<file path="src/rtl/spi_cmd_decoder_if.sv">
// Bundle of the SPI-device side and memory-read side signals of spi_cmd_decoder.
// The decoder connects through the slave modport; the driving side uses master.
interface spi_cmd_decoder_if #(
   parameter int ADDR_BITS = 24
);
   logic                 spi_cs;
   logic                 spi_rx_strobe;
   logic                 spi_rx_cmd;
   logic [7:0]           spi_rx_data;
   logic [7:0]           spi_tx_data;
   logic                 rd_req;
   logic [ADDR_BITS-1:0] rd_addr;
   logic                 rd_valid;
   logic [7:0]           rd_data;
   logic                 cmd_strobe;
   logic [7:0]           cmd_byte;
   logic                 tx_underrun;

   modport slave (
      input  spi_cs, spi_rx_strobe, spi_rx_cmd, spi_rx_data, rd_valid, rd_data,
      output spi_tx_data, rd_req, rd_addr, cmd_strobe, cmd_byte, tx_underrun
   );

   modport master (
      output spi_cs, spi_rx_strobe, spi_rx_cmd, spi_rx_data, rd_valid, rd_data,
      input  spi_tx_data, rd_req, rd_addr, cmd_strobe, cmd_byte, tx_underrun
   );
endinterface

</file>
<file path="src/rtl/spi_cmd_decoder.sv">
// spi_cmd_decoder: system-clock side of the SPI flash emulation path.
// Synchronises the toggle strobes and chip select from spi_device, decodes
// READ (0x03), assembles the address, issues memory reads and returns
// prefetched bytes on spi_tx_data.
// Optional feature macro: SPI_FAST_READ_EN (accepts FAST READ 0x0B with one
// dummy byte between address and data).
module spi_cmd_decoder #(
   parameter int ADDR_BITS   = 24,
   parameter int SYNC_STAGES = 2
) (
   input  logic              clk,
   input  logic              reset,
   spi_cmd_decoder_if.slave  bus
);
   localparam int ADDR_BYTES = ADDR_BITS / 8;
   localparam int CNT_W      = $clog2(ADDR_BYTES + 1);
   localparam logic [CNT_W-1:0] LAST_CNT = CNT_W'(ADDR_BYTES - 1);

   typedef enum logic [2:0] {
      ST_IDLE   = 3'd0,
      ST_ADDR   = 3'd1,
      ST_DATA   = 3'd2,
      ST_IGNORE = 3'd3
`ifdef SPI_FAST_READ_EN
      ,
      ST_DUMMY  = 3'd4
`endif
   } state_t;

   // ------------------------------------------------------------------
   // Input synchronisers: bit 0 rx_strobe, bit 1 rx_cmd, bit 2 cs
   // ------------------------------------------------------------------
   logic [2:0] async_in;
   logic [2:0] sync_out;
   logic [1:0] hist_reg;

   assign async_in = {bus.spi_cs, bus.spi_rx_cmd, bus.spi_rx_strobe};

   genvar gi;
   generate
      for (gi = 0; gi < 3; gi++) begin : g_sync
         logic [SYNC_STAGES-1:0] chain_reg;

         // Shift chain; on reset every stage takes the live input so no edge is seen afterwards
         always_ff @(posedge clk) begin
            if (reset)
               chain_reg <= {SYNC_STAGES{async_in[gi]}};
            else
               chain_reg <= {chain_reg[SYNC_STAGES-2:0], async_in[gi]};
         end

         assign sync_out[gi] = chain_reg[SYNC_STAGES-1];
      end
   endgenerate

   // Toggle history for the two strobes; an edge is a difference from the synchronised value
   always_ff @(posedge clk) begin
      if (reset)
         hist_reg <= async_in[1:0];
      else
         hist_reg <= sync_out[1:0];
   end

   logic strobe_ev;
   logic cmd_ev;
   logic cs_high;
   logic cmd_byte_ev;
   logic payload_ev;
   logic [7:0] rx_byte;

   assign strobe_ev   = sync_out[0] ^ hist_reg[0];
   assign cmd_ev      = sync_out[1] ^ hist_reg[1];
   assign cs_high     = sync_out[2];
   assign cmd_byte_ev = strobe_ev & cmd_ev;
   assign payload_ev  = strobe_ev & ~cmd_ev;
   assign rx_byte     = bus.spi_rx_data;

   // ------------------------------------------------------------------
   // Decoder state
   // ------------------------------------------------------------------
   state_t                state_reg,      state_next;
   logic [CNT_W-1:0]      cnt_reg,        cnt_next;
   logic [ADDR_BITS-1:0]  addr_sr_reg,    addr_sr_next;
   logic [ADDR_BITS-1:0]  rd_addr_reg,    rd_addr_next;
   logic [ADDR_BITS-1:0]  fetch_addr_reg, fetch_addr_next;
   logic                  rd_req_reg,     rd_req_next;
   logic                  pending_reg,    pending_next;
   logic                  req_wait_reg,   req_wait_next;
   logic                  have_reg,       have_next;
   logic                  first_reg,      first_next;
   logic [7:0]            hold_reg,       hold_next;
   logic [7:0]            tx_data_reg,    tx_data_next;
   logic [7:0]            cmd_byte_reg,   cmd_byte_next;
   logic                  cmd_strobe_reg, cmd_strobe_next;
   logic                  underrun_reg,   underrun_next;
   logic                  is_read;
   logic [ADDR_BITS-1:0]  addr_shifted;

   // State register and all datapath registers
   always_ff @(posedge clk) begin
      if (reset) begin
         state_reg      <= ST_IDLE;
         cnt_reg        <= '0;
         addr_sr_reg    <= '0;
         rd_addr_reg    <= '0;
         fetch_addr_reg <= '0;
         rd_req_reg     <= 1'b0;
         pending_reg    <= 1'b0;
         req_wait_reg   <= 1'b0;
         have_reg       <= 1'b0;
         first_reg      <= 1'b0;
         hold_reg       <= '0;
         tx_data_reg    <= '0;
         cmd_byte_reg   <= '0;
         cmd_strobe_reg <= 1'b0;
         underrun_reg   <= 1'b0;
      end else begin
         state_reg      <= state_next;
         cnt_reg        <= cnt_next;
         addr_sr_reg    <= addr_sr_next;
         rd_addr_reg    <= rd_addr_next;
         fetch_addr_reg <= fetch_addr_next;
         rd_req_reg     <= rd_req_next;
         pending_reg    <= pending_next;
         req_wait_reg   <= req_wait_next;
         have_reg       <= have_next;
         first_reg      <= first_next;
         hold_reg       <= hold_next;
         tx_data_reg    <= tx_data_next;
         cmd_byte_reg   <= cmd_byte_next;
         cmd_strobe_reg <= cmd_strobe_next;
         underrun_reg   <= underrun_next;
      end
   end

   // Next-state logic: deselect, read response, byte decode, then deferred read issue
   always_comb begin
      state_next      = state_reg;
      cnt_next        = cnt_reg;
      addr_sr_next    = addr_sr_reg;
      rd_addr_next    = rd_addr_reg;
      fetch_addr_next = fetch_addr_reg;
      rd_req_next     = 1'b0;
      pending_next    = pending_reg;
      req_wait_next   = req_wait_reg;
      have_next       = have_reg;
      first_next      = first_reg;
      hold_next       = hold_reg;
      tx_data_next    = tx_data_reg;
      cmd_byte_next   = cmd_byte_reg;
      cmd_strobe_next = 1'b0;
      underrun_next   = underrun_reg;
      addr_shifted    = ADDR_BITS'({addr_sr_reg, rx_byte});
      is_read         = (rx_byte == 8'h03);
`ifdef SPI_FAST_READ_EN
      if (rx_byte == 8'h0B)
         is_read = 1'b1;
`endif

      if (cs_high) begin
         // Deselect abandons the transaction; any response still in flight is dropped
         state_next    = ST_IDLE;
         cnt_next      = '0;
         pending_next  = 1'b0;
         req_wait_next = 1'b0;
         have_next     = 1'b0;
         first_next    = 1'b0;
      end else begin
         // Memory response: always lands in hold; the very first byte also goes straight out
         if (bus.rd_valid && pending_reg) begin
            pending_next = 1'b0;
            hold_next    = bus.rd_data;
            have_next    = 1'b1;
            if (first_reg) begin
               tx_data_next = bus.rd_data;
               first_next   = 1'b0;
            end
         end

         if (cmd_byte_ev) begin
            // A command byte restarts decoding from scratch in any state
            cmd_byte_next   = rx_byte;
            cmd_strobe_next = 1'b1;
            cnt_next        = '0;
            pending_next    = 1'b0;
            req_wait_next   = 1'b0;
            have_next       = 1'b0;
            first_next      = 1'b0;
            state_next      = is_read ? ST_ADDR : ST_IGNORE;
         end else if (payload_ev) begin
            case (state_reg)
               ST_ADDR: begin
                  addr_sr_next = addr_shifted;
                  cnt_next     = cnt_reg + CNT_W'(1);
                  if (cnt_reg == LAST_CNT) begin
                     rd_addr_next    = addr_shifted;
                     fetch_addr_next = addr_shifted + ADDR_BITS'(1);
                     rd_req_next     = 1'b1;
                     pending_next    = 1'b1;
                     first_next      = 1'b1;
                     have_next       = 1'b0;
`ifdef SPI_FAST_READ_EN
                     state_next = (cmd_byte_reg == 8'h0B) ? ST_DUMMY : ST_DATA;
`else
                     state_next = ST_DATA;
`endif
                  end
               end
`ifdef SPI_FAST_READ_EN
               ST_DUMMY: begin
                  // Dummy byte is consumed while the first read is in flight
                  state_next = ST_DATA;
               end
`endif
               ST_DATA: begin
                  if (have_next) begin
                     tx_data_next = hold_next;
                     have_next    = 1'b0;
                  end else begin
                     underrun_next = 1'b1;
                  end
                  if (!pending_next && !req_wait_reg) begin
                     rd_addr_next    = fetch_addr_next;
                     fetch_addr_next = fetch_addr_next + ADDR_BITS'(1);
                     rd_req_next     = 1'b1;
                     pending_next    = 1'b1;
                  end else begin
                     // A read is still outstanding; if one is already queued, skip past its byte
                     if (req_wait_reg)
                        fetch_addr_next = fetch_addr_next + ADDR_BITS'(1);
                     req_wait_next = 1'b1;
                  end
               end
               default: ;
            endcase
         end

         // A queued request goes out as soon as the outstanding read has completed
         if (req_wait_next && !pending_next) begin
            rd_addr_next    = fetch_addr_next;
            fetch_addr_next = fetch_addr_next + ADDR_BITS'(1);
            rd_req_next     = 1'b1;
            pending_next    = 1'b1;
            req_wait_next   = 1'b0;
         end
      end
   end

   assign bus.spi_tx_data = tx_data_reg;
   assign bus.rd_req      = rd_req_reg;
   assign bus.rd_addr     = rd_addr_reg;
   assign bus.cmd_strobe  = cmd_strobe_reg;
   assign bus.cmd_byte    = cmd_byte_reg;
   assign bus.tx_underrun = underrun_reg;

endmodule

</file>
<file path="src/flat_wrapper.sv">
// flat-port wrapper written by rule: the top's interface ports become plain ports
module spi_cmd_decoder_flat 
#(
   parameter int ADDR_BITS   = 24,
   parameter int SYNC_STAGES = 2
)
  (clk, reset, bus_spi_cs, bus_spi_rx_strobe, bus_spi_rx_cmd, bus_spi_rx_data, bus_rd_valid, bus_rd_data, bus_spi_tx_data, bus_rd_req, bus_rd_addr, bus_cmd_strobe, bus_cmd_byte, bus_tx_underrun);
  spi_cmd_decoder_if #(.ADDR_BITS(ADDR_BITS)) bus_i ();
  input  logic clk;
  input  logic reset;
  input wire logic [$bits(bus_i.spi_cs)-1:0] bus_spi_cs;
  input wire logic [$bits(bus_i.spi_rx_strobe)-1:0] bus_spi_rx_strobe;
  input wire logic [$bits(bus_i.spi_rx_cmd)-1:0] bus_spi_rx_cmd;
  input wire logic [$bits(bus_i.spi_rx_data)-1:0] bus_spi_rx_data;
  input wire logic [$bits(bus_i.rd_valid)-1:0] bus_rd_valid;
  input wire logic [$bits(bus_i.rd_data)-1:0] bus_rd_data;
  output wire logic [$bits(bus_i.spi_tx_data)-1:0] bus_spi_tx_data;
  output wire logic [$bits(bus_i.rd_req)-1:0] bus_rd_req;
  output wire logic [$bits(bus_i.rd_addr)-1:0] bus_rd_addr;
  output wire logic [$bits(bus_i.cmd_strobe)-1:0] bus_cmd_strobe;
  output wire logic [$bits(bus_i.cmd_byte)-1:0] bus_cmd_byte;
  output wire logic [$bits(bus_i.tx_underrun)-1:0] bus_tx_underrun;
  assign bus_i.spi_cs = bus_spi_cs;
  assign bus_i.spi_rx_strobe = bus_spi_rx_strobe;
  assign bus_i.spi_rx_cmd = bus_spi_rx_cmd;
  assign bus_i.spi_rx_data = bus_spi_rx_data;
  assign bus_i.rd_valid = bus_rd_valid;
  assign bus_i.rd_data = bus_rd_data;
  assign bus_spi_tx_data = bus_i.spi_tx_data;
  assign bus_rd_req = bus_i.rd_req;
  assign bus_rd_addr = bus_i.rd_addr;
  assign bus_cmd_strobe = bus_i.cmd_strobe;
  assign bus_cmd_byte = bus_i.cmd_byte;
  assign bus_tx_underrun = bus_i.tx_underrun;
  spi_cmd_decoder #(.ADDR_BITS(ADDR_BITS), .SYNC_STAGES(SYNC_STAGES)) u_core (.clk(clk), .reset(reset), .bus(bus_i));
endmodule
</file>
<file path="config.mk">
export PLATFORM = ihp-sg13g2
export DESIGN_NAME = spi_cmd_decoder_flat
export DESIGN_NICKNAME = d
export VERILOG_FILES = /design/src/rtl/spi_cmd_decoder_if.sv /design/src/rtl/spi_cmd_decoder.sv /design/src/flat_wrapper.sv
export SDC_FILE = /design/constraint.sdc
export NUM_CORES = 1
export LEC_CHECK = 0
export BUFFER_PORTS_ARGS = -buffer_cell sg13g2_buf_4
export CORE_MARGIN = 25
export CORE_UTILIZATION = 55
export DETAILED_ROUTE_END_ITERATION = 12
export PLACE_DENSITY = 0.82
export SETUP_SLACK_MARGIN = 0.5
export SYNTH_ARGS = -nofsm -noshare
export SYNTH_HDL_FRONTEND = slang
export SYNTH_SLANG_ARGS = --single-unit
</file>
<file path="constraint.sdc">
create_clock -name clk -period 1.9 [get_ports clk]
set_clock_uncertainty 0.1 [all_clocks]
set_input_delay 0.095 -clock clk [delete_from_list [all_inputs] [get_ports clk]]
set_output_delay 0.095 -clock clk [all_outputs]
set_load 0.05 [all_outputs]
</file>
==> run metrics, run 1 <==
final worst slack -486.6 ps; top-level port count 65; root buf cell buf_8; worst vdd ir 13.63 mV; Worst Path Class, Setup flip-flop to flip-flop; Critical R2R Capture u_core.fetch_addr_reg[0]$_SDFFE_PP0N_; post-route antenna net violation count 0; Routed WL 37060 um; Synth Register Bits 107; Die Y 202.8 um; Finished Layout Cells 1373; Area Overhead vs Synth 43.04%; largest net degree at the start of global routing 17; TritonRoute pass-1 iters 4; peak-usage layer in the global routing report Metal2; Rows 40; core area 23010 um2; Worst slew margin 87.57%; Post-Syn Area per Cell 13.98 um2; ANT cells 0; Leak 447.2 nW; unrepaired setup endpoints after global routing true; fin crit share 125.6%; FF-to-FF path depth 22; slowest CP cell dfrbpq_2; post-synthesis sequential area ratio 40.84%; Metal3 global-route usage 13.63%; CTS tree done; Worst EP arrival 2460 ps; Unique masters post-synth 34; CTS clk-pin slew, worst paths 30 ps; fin nets 1383; Metal4 usage 1.331%; final core area utilization 79.80%; drc violations 0; pwr dens 305.4 nW/um2; Mapped Area 12840 um2; Placed Cells incl. Taps 1224; worst hold start bus_spi_rx_data[7]; run status finished with violations; Slew @ Worst Pin 311.6 ps; CP peak stage delay 190 ps; Syn. warnings 1; max_cap viols 0; die width 202.8 um; Clock Path Buffers 2; pins over their slew limit 0; most repeated library cell on the critical path buf_1; clock insertion delay at the later pin of the skew report 300 ps; All-Layer GR Usage 10.92%; CP top delay family buffers and inverters; Cells after Synth 918; Worst setup SP type flip-flop; post-DP HPWL 24270 um; number of fill cells 852; DR iter-0 viols 781; Starting Density 55.79%; GRT Metal2 Usage 30.81%; share of layout cells above drive strength 1 20.98%; die area 41110 um2; via/cell ratio 6.318; Critical path destination u_core.fetch_addr_reg[0]$_SDFFE_PP0N_; fin crit period 2387 ps; critical path cell sequence xnor2_1 > buf_1 > nor2_2 > nand4_1 > nand4_1 > buf_1 > buf_1 > buf_1 > buf_2 > buf_1 > buf_2 > buf_1 > buf_1 > buf_1 > buf_1 > buf_1 > buf_1 > buf_1 > buf_2 > and3_1 > a21oi_1 > nor2_1; gpl congestion 0.5364; input/output buffers 64; WP depth 22; Tap Count 0; failing checks max-fanout violations, negative setup slack; first-pass GRT wire length 52850 um; drt wl/cell 26.99 um; TritonCTS Buffers 17; Worst Path Required 1970 ps; # setup viols final 55; number of global-route vias before repair 7762; final hold vios 0; endpoint type of the worst setup path flip-flop; setup slack, reg-to-reg -490 ps; clk sink count 107; pins over their fanout limit 1; GRT overflow 0; CTS HTree Levels 4; CP max FO 3; hold crit path type input port to flip-flop; worst flop-to-flop path startpoint u_core.g_sync[0].chain_reg[1]$_DFF_P_; antenna violations before repair 0; Via Count 8674; FMAX 0.4190 GHz; worst path bufs/invs 15; Critical Path Source u_core.g_sync[0].chain_reg[1]$_DFF_P_
## tightest hold or removal path, delay by kind of cell
kind / cells / cell delay (ps)
buffers and inverters: 2 / 200
AND/OR/NAND/NOR: 1 / 50
AO/OA/AOI/OAI: 1 / 50
## repair_timing
| item | CTS | global route |
|---|---|---|
| pin swaps | 54 | 31 |
| hold buffers | 16 | 0 |
| endpoints found under the setup margin | 82 | 88 |
| resized for setup | 103 | 50 |
| endpoints found under the hold margin | 26 | 0 |
| cloned | 0 | 0 |
| setup buffers | 70 | 32 |
## through the flow
step | power, mW | setup slack, ps | hold slack, ps | setup TNS, ps | area (um2)
final | 5.607 | -486.6 | 29.30 | -11170 | 18360
after global routing | 5.751 | -547.6 | 25.92 | -16220 | 18360
after CTS | 5.561 | -187.9 | 8.202 | -3043 | 17890
after detailed placement | 3.510 | -242.7 | 90.62 | -2971 | 15700
after global placement | 3.500 | -130.3 | 90.91 | -1331 | 15700
after floorplan | 3.377 | -100.1 | 27.23 | -468.6 | 13990
## logic make-up after synthesis
| group | after synthesis | share of synthesized area, % |
|---|---|---|
| AOI/OAI and AO/OA | 210 | 15.81 |
| buffers and inverters | 111 | 6.729 |
| DFF | 107 | 40.84 |
| muxes | 20 | 2.827 |
| xor gates and xnor gates | 40 | 4.524 |
| and+or+nand+nor | 429 | 29.21 |
| other | 1 | 0.05655 |
## worst min-delay path by stage
stage                                                  to  slack (ps)  cells past startpoint
finish                 u_core.addr_sr_reg[7]$_SDFFE_PP0P_          30                      4
global route           u_core.addr_sr_reg[7]$_SDFFE_PP0P_          30                      4
CTS                   u_core.bus.cmd_byte[4]$_SDFFE_PP0P_           8                      4
detailed placement  u_core.g_sync[2].chain_reg[0]$_DFF_P_          90                      1
global placement    u_core.g_sync[2].chain_reg[0]$_DFF_P_          90                      1
floorplan           u_core.g_sync[0].chain_reg[0]$_DFF_P_          30                      0
## cells in the mapped netlist
cell	count	area, um2
nand2_1	178	1292
a21oi_1	120	1089
dfrbpq_1	107	5242
nor2_1	80	580.6
buf_1	68	493.5
o21ai_1	50	453.6
nand3_1	29	263.1
nand4_1	25	272.2
xnor2_1	21	304.8
buf_2	20	181.4
mux2_1	20	362.9
a22oi_1	19	206.1
nor3_1	19	172.4
xor2_1	19	275.8
nand3b_1	17	215.9
inv_1	16	87.09
and2_1	14	127.0
nand2b_1	14	127.0
a21o_1	13	165.1
and4_1	8	116.1
a221oi_1	7	101.6
buf_4	7	101.6
nor4_1	7	76.20
or2_1	7	63.50
or4_1	7	101.6
nor4_2	6	130.6
and3_1	5	63.50
nor2b_1	5	45.36
nand2_2	2	21.77
nor2_2	2	21.77
nor3_2	2	32.66
or3_1	2	25.40
a21oi_2	1	14.52
tiehi	1	7.258
## where the power goes
group          switching (mW)  internal, mW
registers              0.0152          3.09
clock network           0.682          1.32
logic                   0.303         0.199
## final cells by class
class                           instances  area [um2]  share of cell area [%]
Tie cell                              107       776.6                   4.230
Clock inverter                          5       27.22                  0.1482
Sequential cell                       107        5251                   28.60
Clock buffer                           26       814.7                   4.437
Multi-Input combinational cell        699        7181                   39.11
Inverter                               16       87.09                  0.4744
Timing Repair Buffer                  413        4222                   23.00
## layer usage
layer	share of wire (%)	wire length [um]	vias to the layer above
Metal5	0.20	74	-
Metal4	15	5506	20
Metal3	35	12960	743
Metal2	50	18510	3899
Metal1	-	-	4012
## cells in the final DEF, fill, tap and decap left out, types with 20 or more instances in the layout
cell,instances
mux2_1,20
a21oi_2,38
nand3_1,29
o21ai_1,50
nand2_1,143
dfrbpq_1,102
a21oi_1,83
tiehi,107
inv_1,21
nor2_2,23
buf_1,255
nand2_2,37
nand4_1,25
buf_8,22
xnor2_1,21
nor2_1,59
buf_2,55
buf_4,72
(Power assumes the default switching activity.)
==> inputs of run 2 (changes only) <==
CORE_UTILIZATION = 61   (was 55)
PLACE_DENSITY = 0.83   (was 0.82)
clock period = 2.9 ns   (was 1.9 ns; I/O delays follow)
==> run 2 against run 1 <==
Net effect: the flow finishes with violations (max-fanout violations); core utilization is 1.4 points lower; non-clock buffer count is 210 lower; sequential power is 35% lower; clock-buffer cell count is 9 lower; cell count is 16% lower; sequential share of layout area is 4.5 points higher; die area is 7.5% lower; clock power is 36% lower; register-to-register slack better by 1000 ps; maximum frequency is 1.5% higher; highest routed layer unchanged.
==> run metrics, run 2 (synthesis gave the netlist of run 1 again) <==
Worst Path Class, Setup flip-flop to flip-flop; TritonRoute pass-1 iters 5; CTS HTree Levels 4; Worst EP arrival 2430 ps; root buf cell buf_8; DR WL Metal3 11210 um; Die Y 195.1 um; post-route antenna net violation count 0; Worst Path Required 2980 ps; Slew @ Worst Pin 477.7 ps; CTS clk-pin slew, worst paths 30 ps; antenna violations before repair 0; Starting Density 63.52%; Placed Cells incl. Taps 1063; Via Count 7169; post-DP HPWL 21390 um; clk sink count 107; final core area utilization 78.36%; DRT Metal2 WL 15390 um; GRT overflow 0; Tap Count 0; first-pass GRT wire length 44650 um; input/output buffers 64; share of layout cells above drive strength 1 10.57%; CP max FO 7; gpl congestion 0.5004; Worst setup SP type flip-flop; pins over their slew limit 0; Reg area 5242 um2; TritonCTS Buffers 17; final hold vios 0; CP peak stage delay 270 ps; run status finished with violations; top-level port count 65; pwr dens 225.4 nW/um2; number of fill cells 887; Rows 37; clock insertion delay at the later pin of the skew report 300 ps; Hold WS 97.01 ps; Worst slew margin 80.95%; final setup TNS 0 ps; DR iter-0 viols 685; worst path bufs/invs 3; max_cap viols 0; # setup viols final 0; most common cell after layout, fill and taps aside nand2_1; largest net degree at the start of global routing 17; Clock Path Buffers 2; drt wl/cell 25.08 um; multi-input logic area 6762 um2; via/cell ratio 6.212; die area 38050 um2; drc violations 0; number of global-route vias before repair 6720; die width 195.1 um; slowest CP cell or4_1; fin crit share 81.04%; Leak 368.4 nW; core area 20210 um2; failing checks max-fanout violations; endpoint type of the worst setup path flip-flop; Routed WL 28950 um; pins over their fanout limit 1; Finished Layout Cells 1154; CTS tree done; CP top delay family simple AND/OR/NAND/NOR gates; worst vdd ir 6.364 mV; fin nets 1173; critical path cell sequence xor2_1 > nand3_1 > buf_1 > o21ai_1 > a22oi_1 > or4_1 > buf_8 > nor4_2 > buf_1 > nand4_1 > nand3_1; All-Layer GR Usage 9.859%; hold crit path type input port to flip-flop; fin crit period 2350 ps; unrepaired setup endpoints after global routing true; Area Overhead vs Synth 23.37%; Metal4 WL post-DR 2304 um; FMAX 0.4255 GHz; most frequent cells in the layout nand2_1, a21oi_1, dfrbpq_1, tiehi, buf_1; ANT cells 0
-- run 2: timing repair --
item / in CTS / in global routing
endpoints found under the hold margin: 32 / 0
setup buffers: 16 / 33
setup endpoints to repair: 11 / 21
pin swaps: 8 / 18
resized for setup: 3 / 14
hold buffers: 20 / 0
-- run 2: through the flow --
stage | power (mW) | worst slack (ps) | instance area (um2)
2_1_floorplan | 2.195 | 823.2 | 13600
3_3_place_gp | 2.261 | 425.9 | 14260
3_5_place_dp | 2.264 | 331.1 | 14260
4_1_cts | 3.568 | 507.9 | 15510
5_1_grt | 3.656 | 475.8 | 15830
6_report | 3.568 | 549.8 | 15830
-- run 2: layer usage --
metal	GRT usage [%]	share of wire, %
Metal2	26.94	53
Metal3	13.48	39
Metal4	0.5701	8.0
Metal5	0	0.17
-- run 2: area by class of cell --
cell class                      instances  share of cell area [%]
Multi-Input combinational cell        699                   42.71
Inverter                               16                  0.5500
Timing Repair Buffer                  203                   13.83
Tie cell                              107                   4.904
Clock inverter                          5                  0.1719
Clock buffer                           17                   4.732
Sequential cell                       107                   33.10
-- run 2: worst min-delay path: cells and delay by family --
family          cells  cell delay, ps
simple gates        2             160
buf+inv             1              90
compound gates      1              40
-- run 2: report_power, final --
group | internal (mW) | switching, mW
Combinational | 0.0946 | 0.160
Sequential | 2.02 | 0.0114
Clock | 0.831 | 0.451
Total | 2.95 | 0.622
-- run 2: worst paths after layout --
path / depth (start not counted) / slack, ps / endpoint / start
max reg2reg: 11 / 550 / u_core.fetch_addr_reg[18]$_SDFFE_PP0N_ / u_core.g_sync[0].chain_reg[1]$_DFF_P_
min reg2reg: 2 / 190 / u_core.bus.tx_underrun$_SDFFE_PP0P_ / u_core.bus.tx_underrun$_SDFFE_PP0P_
min: 4 / 100 / u_core.state_reg[1]$_SDFFE_PP0P_ / bus_spi_rx_data[7]
max: 11 / 550 / u_core.fetch_addr_reg[18]$_SDFFE_PP0N_ / u_core.g_sync[0].chain_reg[1]$_DFF_P_
==> inputs of run 3 (changes only) <==
CORE_UTILIZATION = 55   (was 61)
PLACE_DENSITY = 0.79   (was 0.83)
clock period = 1.92 ns   (was 2.9 ns; I/O delays follow)
==> run 3 against run 2 <==
Net effect: the flow finishes with violations (max-fanout violations, negative setup slack); global-route usage grew 0.27 points; power grew 56%; clock power grew 55%; combinational power grew 100%; largest cell class unchanged; largest power group unchanged.
==> run metrics, run 3 (synthesis gave the netlist of run 1 again) <==
share of layout cells above drive strength 1 26.71%; die area 41110 um2; Area Overhead vs Synth 45.43%; Finished Layout Cells 1359; fin nets 1369; failing checks max-fanout violations, negative setup slack; Starting Density 55.79%; All-Layer GR Usage 10.13%; post-DP HPWL 23950 um; GRT overflow 0; final setup TNS -6497 ps; Hold WS 48.32 ps; number of fill cells 848; Worst setup SP type flip-flop; run status finished with violations; Leak 430.9 nW; max_cap viols 0; top-level port count 65; Rows 40; DR iter-0 viols 826; die width 202.8 um; largest net degree at the start of global routing 17; final core area utilization 81.14%; DRT Metal2 WL 18820 um; input/output buffers 64; worst vdd ir 13.16 mV; Metal4 WL post-DR 4034 um; Worst slew margin 85.83%; clk sink count 107; most common cell after layout, fill and taps aside buf_1; Setup Slack @ Placement -204.0 ps; post-route antenna net violation count 0; Tap Count 0; Clock Path Buffers 2; final hold vios 0; fin crit share 121.5%; Routed WL 35740 um; hold crit path type input port to flip-flop; root buf cell buf_8; pins over their slew limit 0; Slew @ Worst Pin 355.2 ps; clock insertion delay at the later pin of the skew report 310 ps; FMAX 0.4288 GHz; TritonCTS Buffers 17; via/cell ratio 6.270; number of global-route vias before repair 7442; ANT cells 0; pins over their fanout limit 1; Worst EP arrival 2420 ps; Placed Cells incl. Taps 1221; CTS HTree Levels 4; antenna violations before repair 0; first-pass GRT wire length 49140 um; unrepaired setup endpoints after global routing true; DR WL Metal3 12830 um; Worst Path Required 2010 ps; endpoint type of the worst setup path flip-flop; core area 23010 um2; pwr dens 298.7 nW/um2; most frequent cells in the layout buf_1, nand2_1, tiehi; gpl congestion 0.5230; CTS clk-pin slew, worst paths 30 ps; Die Y 202.8 um; # setup viols final 21; CTS tree done; Worst Path Class, Setup flip-flop to flip-flop; drc violations 0; final worst slack -412.2 ps; Via Count 8521; CP max FO 4; fin crit period 2332 ps; drt wl/cell 26.30 um; TritonRoute pass-1 iters 5
==> run 3: changes by cell type in the layout (fill, tap and decap cells not counted), sizes merged <==
cell / delta
buf: +204
dlygate4sd3: +1
==> run 3: final timing paths <==
path                                                       startpoint                                      to  slack [ps]  depth (start not counted)
worst min-delay path                               bus_spi_rx_data[6]      u_core.addr_sr_reg[6]$_SDFFE_PP0P_          50                          4
worst min register to register    u_core.bus.rd_addr[21]$_SDFFE_PP0P_     u_core.bus.rd_addr[21]$_SDFFE_PP0P_         200                          2
worst max-delay path            u_core.g_sync[1].chain_reg[1]$_DFF_P_  u_core.fetch_addr_reg[18]$_SDFFE_PP0N_        -410                         16
worst max register to register  u_core.g_sync[1].chain_reg[1]$_DFF_P_  u_core.fetch_addr_reg[18]$_SDFFE_PP0N_        -410                         16
==> run 3: repair_timing <==
action / 4_1_cts / 5_1_grt
setup buffers: 33 / 53
hold buffers: 18 / 3
resized for setup: 74 / 139
pin swaps: 32 / 71
endpoints found under the setup margin: 79 / 85
hold endpoints to repair: 28 / 3
==> run 3: area by class of cell <==
class	count	area [um2]	area share (%)
multi-input cells	699	7419	39.75
flip-flops and latches	107	5251	28.13
repair buffers	399	4291	22.99
clock buffers	26	814.7	4.364
tie cells	107	776.6	4.160
inverters	16	87.09	0.4666
clock inverters	5	27.22	0.1458
==> run 3: report_power, final <==
| group | internal [mW] | total [mW] | switching [mW] |
|---|---|---|---|
| Sequential | 3.05 | 3.07 | 0.0156 |
| Clock | 1.31 | 1.99 | 0.683 |
| Combinational | 0.213 | 0.513 | 0.300 |
| Total | 4.58 | 5.58 | 0.999 |
==> run 3: per-stage QoR <==
stage                     total power, mW  area [um2]
after floorplan                     3.341       13980
after global placement              3.463       15750
after detailed placement            3.470       15750
after CTS                           5.501       17480
after global routing                5.722       18670
final                               5.575       18670
==> run 3: worst max-delay path, stage by stage (launching register included) <==
cell	delay, ps
dfrbpq_2	200
xor2_1	250
buf_2	150
nor2_2	50
nand4_1	80
nand4_1	250
a221oi_1	140
buf_2	130
nand4_1	110
buf_2	130
nor4_2	150
buf_2	130
buf_2	90
buf_8	70
nand2_2	40
nand3b_1	60
nand3_1	80
==> run 3: layer usage <==
layer   vias up  global-route usage (%)  share of wire, %
Metal1     3977                       -                 -
Metal2     3878                   28.10                53
Metal3      647                   13.32                36
Metal4       19                  0.8343                11
Metal5        -                       0              0.17
